### src/rtl/lfsr_arb_pkg.sv
// Shared types and helpers for the LFSR bit arbiter: FSM state type,
// default maximal-length tap masks and the single-step LFSR function.
package lfsr_arb_pkg;

    typedef enum logic [1:0] {
        IDLE = 2'd0,
        LOAD = 2'd1,
        RUN  = 2'd2
    } state_e;

    localparam int LFSR_MAX_W = 16;

    // Tap masks use bit (k-1) for polynomial term x^k, matching the left-shift step.
    localparam logic [15:0] TAPS_W4  = 16'h000C;
    localparam logic [15:0] TAPS_W5  = 16'h0014;
    localparam logic [15:0] TAPS_W6  = 16'h0030;
    localparam logic [15:0] TAPS_W7  = 16'h0060;
    localparam logic [15:0] TAPS_W8  = 16'h00B8;
    localparam logic [15:0] TAPS_W9  = 16'h0110;
    localparam logic [15:0] TAPS_W10 = 16'h0240;
    localparam logic [15:0] TAPS_W11 = 16'h0500;
    localparam logic [15:0] TAPS_W12 = 16'h0E08;
    localparam logic [15:0] TAPS_W13 = 16'h1C80;
    localparam logic [15:0] TAPS_W14 = 16'h3802;
    localparam logic [15:0] TAPS_W15 = 16'h6000;
    localparam logic [15:0] TAPS_W16 = 16'hD008;

    function automatic logic [15:0] default_taps(input int w);
        case (w)
            4:       return TAPS_W4;
            5:       return TAPS_W5;
            6:       return TAPS_W6;
            7:       return TAPS_W7;
            8:       return TAPS_W8;
            9:       return TAPS_W9;
            10:      return TAPS_W10;
            11:      return TAPS_W11;
            12:      return TAPS_W12;
            13:      return TAPS_W13;
            14:      return TAPS_W14;
            15:      return TAPS_W15;
            default: return TAPS_W16;
        endcase
    endfunction

    // Callers zero-extend narrower states; bits above their width are discarded.
    function automatic logic [15:0] next_lfsr(input logic [15:0] state, input logic [15:0] taps);
        return {state[14:0], ^(state & taps)};
    endfunction

endpackage

### src/rtl/lfsr_core.sv
// Fibonacci LFSR register that can never hold zero: a zero seed loads as 1.
module lfsr_core
    import lfsr_arb_pkg::*;
#(
    parameter int           W    = 8,
    parameter logic [W-1:0] TAPS = 8'hB8
) (
    input  logic         clk,
    input  logic         rst_b,
    input  logic         load,
    input  logic [W-1:0] load_val,
    input  logic         step,
    output logic [W-1:0] state
);

    logic [W-1:0] r_state;
    logic [W-1:0] w_next;
    logic [W-1:0] w_load_fixed;

    assign w_next       = W'(next_lfsr(16'(r_state), 16'(TAPS)));
    assign w_load_fixed = (load_val == '0) ? W'(1) : load_val;

    always_ff @(posedge clk) begin
        if (!rst_b) begin
            r_state <= W'(1);
        end else if (load) begin
            r_state <= w_load_fixed;
        end else if (step) begin
            r_state <= w_next;
        end
    end

    assign state = r_state;

endmodule

### src/rtl/lfsr_bit_arbiter.sv
// Round-robin arbiter sharing one LFSR among N requesters; each grant yields
// a registered Bernoulli bit (lfsr <= prob) tagged with the winner's index.
module lfsr_bit_arbiter
    import lfsr_arb_pkg::*;
#(
    parameter int           N    = 4,
    parameter int           W    = 8,
    parameter logic [W-1:0] TAPS = 8'hB8
) (
    input  logic                   clk,
    input  logic                   rst_b,
    input  logic                   seed_valid,
    input  logic [W-1:0]           seed,
    input  logic [N-1:0]           req,
    input  logic [N*W-1:0]         prob,
    output logic [N-1:0]           gnt,
    output logic                   bit_valid,
    output logic                   bit_out,
    output logic [$clog2(N)-1:0]   bit_id
);

    localparam int IDW = $clog2(N);

    state_e         r_state;
    state_e         w_next_state;
    logic [W-1:0]   r_seed;
    logic [W-1:0]   w_lfsr;
    logic [IDW-1:0] r_rr_ptr;
    logic [IDW-1:0] w_winner;
    logic [IDW-1:0] w_idx;
    int             w_sum;
    logic           w_found;
    logic           w_load;
    logic           w_grant;
    logic [W-1:0]   w_win_prob;
    logic [N-1:0]   r_gnt;
    logic           r_bit_valid;
    logic           r_bit_out;
    logic [IDW-1:0] r_bit_id;

    lfsr_core #(
        .W    (W),
        .TAPS (TAPS)
    ) u_lfsr (
        .clk      (clk),
        .rst_b    (rst_b),
        .load     (w_load),
        .load_val (r_seed),
        .step     (w_grant),
        .state    (w_lfsr)
    );

    always_ff @(posedge clk) begin
        if (!rst_b) begin
            r_state <= IDLE;
        end else begin
            r_state <= w_next_state;
        end
    end

    always_comb begin
        w_next_state = r_state;
        case (r_state)
            IDLE:    if (seed_valid) w_next_state = LOAD;
            LOAD:    w_next_state = RUN;
            RUN:     if (seed_valid) w_next_state = LOAD;
            default: w_next_state = IDLE;
        endcase
    end

    // A seed request in RUN pre-empts arbitration for that cycle.
    always_comb begin
        w_load  = (r_state == LOAD);
        w_grant = (r_state == RUN) && !seed_valid && w_found;
    end

    always_comb begin
        w_found  = 1'b0;
        w_winner = '0;
        w_sum    = 0;
        w_idx    = '0;
        for (int k = 0; k < N; k++) begin
            w_sum = int'(r_rr_ptr) + k;
            if (w_sum >= N) w_sum = w_sum - N;
            w_idx = IDW'(w_sum);
            if (!w_found && req[w_idx]) begin
                w_found  = 1'b1;
                w_winner = w_idx;
            end
        end
    end

    always_comb begin
        w_win_prob = '0;
        for (int i = 0; i < N; i++) begin
            if (w_winner == IDW'(i)) w_win_prob = prob[i*W +: W];
        end
    end

    always_ff @(posedge clk) begin
        if (!rst_b) begin
            r_seed <= '0;
        end else if (seed_valid && r_state != LOAD) begin
            r_seed <= seed;
        end
    end

    // bit_out/bit_id deliberately hold their last value when no grant is made.
    always_ff @(posedge clk) begin
        if (!rst_b) begin
            r_gnt       <= '0;
            r_bit_valid <= 1'b0;
            r_bit_out   <= 1'b0;
            r_bit_id    <= '0;
            r_rr_ptr    <= '0;
        end else if (w_grant) begin
            r_gnt       <= N'(1) << w_winner;
            r_bit_valid <= 1'b1;
            r_bit_out   <= (w_lfsr <= w_win_prob);
            r_bit_id    <= w_winner;
            r_rr_ptr    <= (w_winner == IDW'(N-1)) ? '0 : w_winner + IDW'(1);
        end else begin
            r_gnt       <= '0;
            r_bit_valid <= 1'b0;
        end
    end

    assign gnt       = r_gnt;
    assign bit_valid = r_bit_valid;
    assign bit_out   = r_bit_out;
    assign bit_id    = r_bit_id;

endmodule

### config.mk
export PLATFORM = asap7
export DESIGN_NAME = lfsr_bit_arbiter
export DESIGN_NICKNAME = d
export VERILOG_FILES = /design/src/rtl/lfsr_arb_pkg.sv /design/src/rtl/lfsr_core.sv /design/src/rtl/lfsr_bit_arbiter.sv
export SDC_FILE = /design/constraint.sdc
export NUM_CORES = 1
export LEC_CHECK = 0
export ABC_AREA = 1
export BUFFER_PORTS_ARGS = -buffer_cell BUFx2_ASAP7_75t_R
export CORE_MARGIN = 1
export CORE_UTILIZATION = 60
export CORNER = BC
export DETAILED_ROUTE_END_ITERATION = 8
export PLACE_DENSITY = 0.88
export SETUP_SLACK_MARGIN = 5.0
export SKIP_CTS_REPAIR_TIMING = 1
export SLEW_MARGIN = 40
export SYNTH_ARGS = -nofsm -noshare
export SYNTH_HDL_FRONTEND = slang
export SYNTH_SLANG_ARGS = --single-unit
### constraint.sdc
# times in ps, capacitances in fF
create_clock -name clk -period 900 [get_ports clk]
set_input_delay 135 -clock clk [delete_from_list [all_inputs] [get_ports clk]]
set_output_delay 135 -clock clk [all_outputs]
set_load 5 [all_outputs]
* After elaboration in Yosys (flattened, before gate mapping) *
Index checks and enable logic that the tools add are counted.

word-level totals
  word-level logic and storage cells = 81
  output and inout port bits = 8
  bits in read-only memories = 0
  memories = 0
  bits in latches = 0
  bits in registers = 28
  RAM bits = 0

cells by class
  shift operators = 1
  bitwise operators = 0
  mux-type cells = 31
  multipliers = 0
  div/mod/pow operators = 0
  add/subtract/negate cells = 8
  reduce and logical (&&, ||, !) cells = 17
  $lt $le $gt $ge = 9
  equality and inequality tests = 7

operator list
  cell                                                                                  number
  8-bit two-way mux                                                                     7
  2-bit two-way mux                                                                     10
  16-bit XOR reduction                                                                  1
  2-bit by 3-bit less-than comparator with 1-bit output (second input constant)         4
  3-bit greater-or-equal comparator (second input constant)                             3
  1-bit two-way mux                                                                     9
  1-bit binary-select mux with 2-bit select                                             4
  8-bit less-or-equal comparator                                                        1
  8-bit zero test                                                                       1
  2-bit by 1-bit subtractor with 2-bit output (second input constant)                   4
  2-bit by 2-bit adder with 3-bit output (second input constant)                        2
  2-bit equality test (second input constant)                                           3
  1-bit logical AND                                                                     6
  2-bit by 1-bit equality test with 1-bit output (second input constant)                2
  1-bit zero test                                                                       4
  2-bit zero test                                                                       2
  2-bit by 1-bit != test with 1-bit output (second input constant)                      2
  2-bit case mux with 2 select lines                                                    1
  1-bit by 2-bit << shifter with 4-bit output (first input constant)                    1
  2-bit by 1-bit adder with 3-bit output (second input constant)                        1
  2-bit by 3-bit greater-or-equal comparator with 1-bit output (second input constant)  1
  2-bit by 1-bit adder with 2-bit output (second input constant)                        1
  2-bit AND reduction                                                                   1
  2-bit nonzero test                                                                    1
  2-bit OR reduction                                                                    1

* Logic depth before layout (Yosys ltp) *
  word-level depth = 20
  depth in mapped cells = 19
  gate-level depth less buffers = 19

* Modules after synthesis *
From an unflattened synthesis, not the netlist that was laid out.

unflattened totals
  cell total of the unflattened synthesis = 338
  area, all modules = 38.200 um2

modules (own cells, without submodules)
  module            sequential area each (um2)  instances  cells each  area each (um2)
  lfsr_bit_arbiter  5.832                       1          273         30.574
  lfsr_core         2.333                       1          65          7.625

* Least setup slack after synthesis *
No wires, ideal clock.

  path type = input to register
  from = in req[2]
  to = reg r_bit_out (netlist: bit_out)
  data arrival time = 385.7 ps
  stages on the path = 17
  path slack = 498.9 ps
  data required time = 884.6 ps
  buffers on the path = 0
  cells stage by stage = INVx1 NAND2x1 OAI21x1 NAND2x2 NOR2x1 NAND2x2 NOR2x1 INVx1 OAI21x1 NAND2x2 OR2x2 OAI21x1 XOR2x2 NOR2x1 AOI21x1 OAI21x1 AOI21x1

between the ends
  longest elaborated chain between the ends = 18

ends and longest elaborated chain
  what                                       RTL line                 source
  from (decl)                                lfsr_bit_arbiter.sv:14   input logic [N-1:0] req,
  1-bit binary-select mux with 2-bit select  lfsr_bit_arbiter.sv:86   if (!w_found && req[w_idx]) begin
  1-bit two-way mux (not written as such)    lfsr_bit_arbiter.sv:86
  1-bit two-way mux                          lfsr_bit_arbiter.sv:86
  1-bit zero test                            lfsr_bit_arbiter.sv:86
  1-bit logical AND                          lfsr_bit_arbiter.sv:86
  1-bit two-way mux                          lfsr_bit_arbiter.sv:86
  1-bit zero test                            lfsr_bit_arbiter.sv:86
  1-bit logical AND                          lfsr_bit_arbiter.sv:86
  1-bit two-way mux                          lfsr_bit_arbiter.sv:86
  1-bit zero test                            lfsr_bit_arbiter.sv:86
  1-bit logical AND                          lfsr_bit_arbiter.sv:86
  2-bit two-way mux                          lfsr_bit_arbiter.sv:86
  2-bit zero test                            lfsr_bit_arbiter.sv:96   if (w_winner == IDW'(i)) w_win_prob = prob[i*W +: W];
  8-bit two-way mux (4 in series)            lfsr_bit_arbiter.sv:96
  8-bit less-or-equal comparator             lfsr_bit_arbiter.sv:119  r_bit_out <= (w_lfsr <= w_win_prob);
  to (signal assigned)                       lfsr_bit_arbiter.sv:119
  to (decl)                                  lfsr_bit_arbiter.sv:38   logic r_bit_out;

Several ways; a longest one is shown, not always the timed one. The select of a mux whose other input is x is not followed.
A chain may end at the register's enable or synchronous reset.

* Worst setup path in the final report *
  from = reg r_rr_ptr[0]
  to = reg r_bit_out (netlist: bit_out)

between the ends
  longest elaborated chain between the ends = 20

ends and longest elaborated chain
  what                                                                             RTL line                 source
  from (decl)                                                                      lfsr_bit_arbiter.sv:28   logic [IDW-1:0] r_rr_ptr;
  from (signal assigned)                                                           lfsr_bit_arbiter.sv:121  r_rr_ptr <= (w_winner == IDW'(N-1)) ? '0 : w_winner + IDW'(1);
  branches (longest 20 deep; another with 2-bit by 1-bit adder with 3-bit output)  -

Several ways; the timed one is not identified. The select of a mux whose other input is x is not followed.

==> results.json <==
{
  "avgRoutedWirePerCell_um": 1.51,
  "avgSynthCellArea_um2": 0.113,
  "powerDensity_nw_per_um2": 3740,
  "core_area_um2": 58.4,
  "critPathKind": "register to register",
  "use_m2": 0.195,
  "multi_input_area_um2": 24.8,
  "grt_util_all_layers": 0.0880,
  "fmax_mhz": 2430,
  "port_buffers": 54,
  "grt-busiest-layer": "M2",
  "layout.nets": 422,
  "ys_top_cells_by_count": "INVx1, NAND2x1, NOR2x1, DFFHQNx1, OAI21x1",
  "slew_headroom": 0.616,
  "syn-cell-area_um2": 36.5,
  "tightest_slew_ps": 123,
  "io_pins": 55,
  "drt-total-wl_um": 650,
  "die_y_um": 9.80,
  "num_antenna_cells": 0,
  "switching_share": 0.418,
  "wl_m4_um": 58,
  "hold_ws_ps": 46.7,
  "hold_viol": 0,
  "gp_congestion": 0.563,
  "vias": 2606,
  "start_kind": "register",
  "setup_violations": 0,
  "final_area_um2": 41.6,
  "clock_latency_ps": 40,
  "grt_pass1_wl_mm": 1.13,
  "synth.most_common_cell": "INVx1",
  "grt_pass1_vias": 2649,
  "synth_async_sr_flop_share": 0,
  "crit_path_end_kind": "register",
  "fp.dieW_um": 9.80,
  "overflow": 0,
  "wl_m3_um": 318,
  "netlist_top_cells_area": "DFFHQNx1, NAND2x1, NOR2x1, OAI21x1, INVx1",
  "cts_inserted_buffers": 3,
  "synth_cells": 324,
  "fin_tns_setup_ps": 0,
  "rows": 28,
  "synth-seq-area-share": 0.224,
  "drc_errors": 0,
  "cts_root_buf": "BUFx2",
  "cpMaxStageDelayCell": "DFFHQNx1",
  "layout-drive-gt1-share": 0.297,
  "rsz0062_at_grt": "false",
  "timing.final.crit_share": 0.456,
  "grt_max_degree": 17,
  "ir_drop_mv": 1.04,
  "drv_cap": 0,
  "cp_cell_sequence": "INVx2 -> NAND2x2 -> NAND2x2 -> NAND2x2 -> NOR2x1 -> NAND2x2 -> NOR2x1 -> AOI21x1 -> NAND2x2 -> INVx1 -> NAND2x1 -> AOI21x1 -> XOR2x1 -> NOR2x1 -> AOI21x1 -> OAI21x1 -> AOI21x1",
  "maxSlewViolCount": 0,
  "hp-class": "register to register",
  "finClkSkew_ps": 4.34,
  "synth_top_area_share": 0.224,
  "cp_max_fo": 13,
  "internal_power_w": 0.0000905,
  "clkTransAtPathRegs_ps": 36,
  "clockPowerShare": 0.130,
  "critical-path-max-stage-delay_ps": 92,
  "mappedNetlistNets": 371,
  "drt_first_pass_iters": 4,
  "synth_top_cell_by_area": "DFFHQNx1",
  "start_util": 0.625,
  "final_core_util": 0.713,
  "ys_ff_latch": 28,
  "period_needed_ps": 411,
  "ys_warn_count": 1,
  "comb_power_share": 0.524,
  "m3_usage": 0.182,
  "synth_top_flop_cell": "DFFHQNx1",
  "critPathLaunch": "r_rr_ptr[0]$_SDFFE_PN0P_",
  "grt_use_m4": 0.0239,
  "dieArea_um2": 95.9,
  "h-tree-depth": 1,
  "r2r_start": "r_rr_ptr[0]$_SDFFE_PN0P_",
  "tritoncts": "done",
  "drt_iter0_drc": 45,
  "viasPerCell": 6.06,
  "wl_m2_um": 252,
  "cts_buffer_depth": 2,
  "dpl_cell_area_um2": 41.3,
  "numClockSinks": 28,
  "synth_cell_types": 29,
  "crit_path_frequent_cell": "NAND2x2",
  "switchingPower_w": 0.0000649,
  "hp-start": "r_state[0]$_SDFFE_PN0P_",
  "area_delta_synth_final_pct": 14.1,
  "fillers": 320,
  "cp.arrival_ps": 441,
  "dp_hpwl_um": 560,
  "drtAntennaViolNets": 0,
  "regArea_um2": 8.16,
  "p_leak_nw": 25.6,
  "power_frac_seq": 0.346,
  "status": "finished clean",
  "cp.required_ps": 930,
  "crit_family": "simple AND/OR/NAND/NOR gates",
  "crit_buf_inv": 2
}
routing by layer:
| layer | vias to the layer above | part of all wire |
|---|---|---|
| M1 | 1132 | - |
| M2 | 1317 | 0.39 |
| M3 | 133 | 0.49 |
| M4 | 24 | 0.089 |
| M5 | 0 | 0.031 |
| M6 | 0 | 0 |
| M7 | - | 0 |
worst register-to-register path: stages (launching register included):
cell and delay, ps:
DFFHQNx1 92, INVx2 32, NAND2x2 24, NAND2x2 12, NAND2x2 14, NOR2x1 13
NAND2x2 13, NOR2x1 12, AOI21x1 44, NAND2x2 27, INVx1 23, NAND2x1 11
AOI21x1 19, XOR2x1 20, NOR2x1 14, AOI21x1 12, OAI21x1 10, AOI21x1 9
cell families after synthesis:
kind of cell,count (synthesis),share of synthesized area
buffers and inverters,70,0.0948
flip-flops,28,0.224
XOR/XNOR,15,0.0668
AO/OA/AOI/OAI,89,0.277
AND/OR/NAND/NOR,122,0.337
power groups by stage:
stage	sequential [W]	clock [W]	combinational (W)
global placement	0.0000555	0	0.0000807
detailed placement	0.0000556	0	0.0000816
floorplan	0.0000543	0	0.0000727
global route	0.0000541	0.0000216	0.0000851
CTS	0.0000538	0.0000205	0.0000817
finish	0.0000538	0.0000202	0.0000815
area by class of cell:
| cell class | instances | share of cell area |
|---|---|---|
| Multi-Input combinational cell | 226 | 0.597 |
| Sequential cell | 28 | 0.196 |
| Timing Repair Buffer | 54 | 0.0946 |
| Inverter | 62 | 0.0655 |
| Tap cell | 56 | 0.0393 |
| Clock buffer | 3 | 0.00526 |
| Clock inverter | 1 | 0.00175 |
cells in the final DEF (no fill, tap or decap):
| master | netlist | layout |
|---|---|---|
| NAND2x1 | 38 | 38 |
| AND3x1 | 12 | 12 |
| NOR2x1 | 35 | 35 |
| INVx1 | 61 | 61 |
| OR5x1 | 1 | 1 |
| AO221x1 | 1 | 1 |
| AND2x4 | 2 | 2 |
| NAND3x1 | 6 | 6 |
| XOR2x1 | 2 | 2 |
| AO21x1 | 20 | 20 |
| OAI22x1 | 7 | 7 |
| BUFx2 | 4 | 57 |
| OA21x2 | 7 | 7 |
| AOI21x1 | 19 | 19 |
| NOR3x1 | 4 | 4 |
| OAI21x1 | 23 | 23 |
| XOR2x2 | 11 | 11 |
| NAND2x2 | 12 | 12 |
| INVx2 | 1 | 1 |
| NOR2x2 | 1 | 1 |
| AOI22x1 | 6 | 6 |
| OA211x2 | 6 | 6 |
| XNOR2x2 | 2 | 2 |
| INVx3 | 0 | 1 |
| OR2x2 | 3 | 3 |
| AND2x2 | 8 | 8 |
| DFFHQNx1 | 28 | 28 |
through the flow:
step | total power [W] | cells | setup WS [ps]
final | 0.000155 | 430 | 489
after global placement | 0.000136 | 426 | 461
after CTS | 0.000156 | 430 | 490
after detailed placement | 0.000137 | 426 | 454
after global routing | 0.000161 | 430 | 472
after floorplan | 0.000127 | 324 | 499
worst paths after layout:
path	endpoint	slack (ps)	cells past startpoint
setup / recovery	bit_out$_SDFFE_PN0P_	489	17
hold reg to reg	r_state[0]$_SDFFE_PN0P_	47	1
setup reg to reg	bit_out$_SDFFE_PN0P_	489	17
hold / removal	r_state[0]$_SDFFE_PN0P_	47	1
registers in the layout (all words and copies together), names as in the netlist:
| signal | flops |
|---|---|
| r_seed | 8 |
| u_lfsr.state | 8 |
| gnt | 4 |
| bit_id | 2 |
| r_rr_ptr | 2 |
| r_state | 2 |
| bit_out | 1 |
| bit_valid | 1 |
No activity file was read; power rests on OpenSTA's default activity.
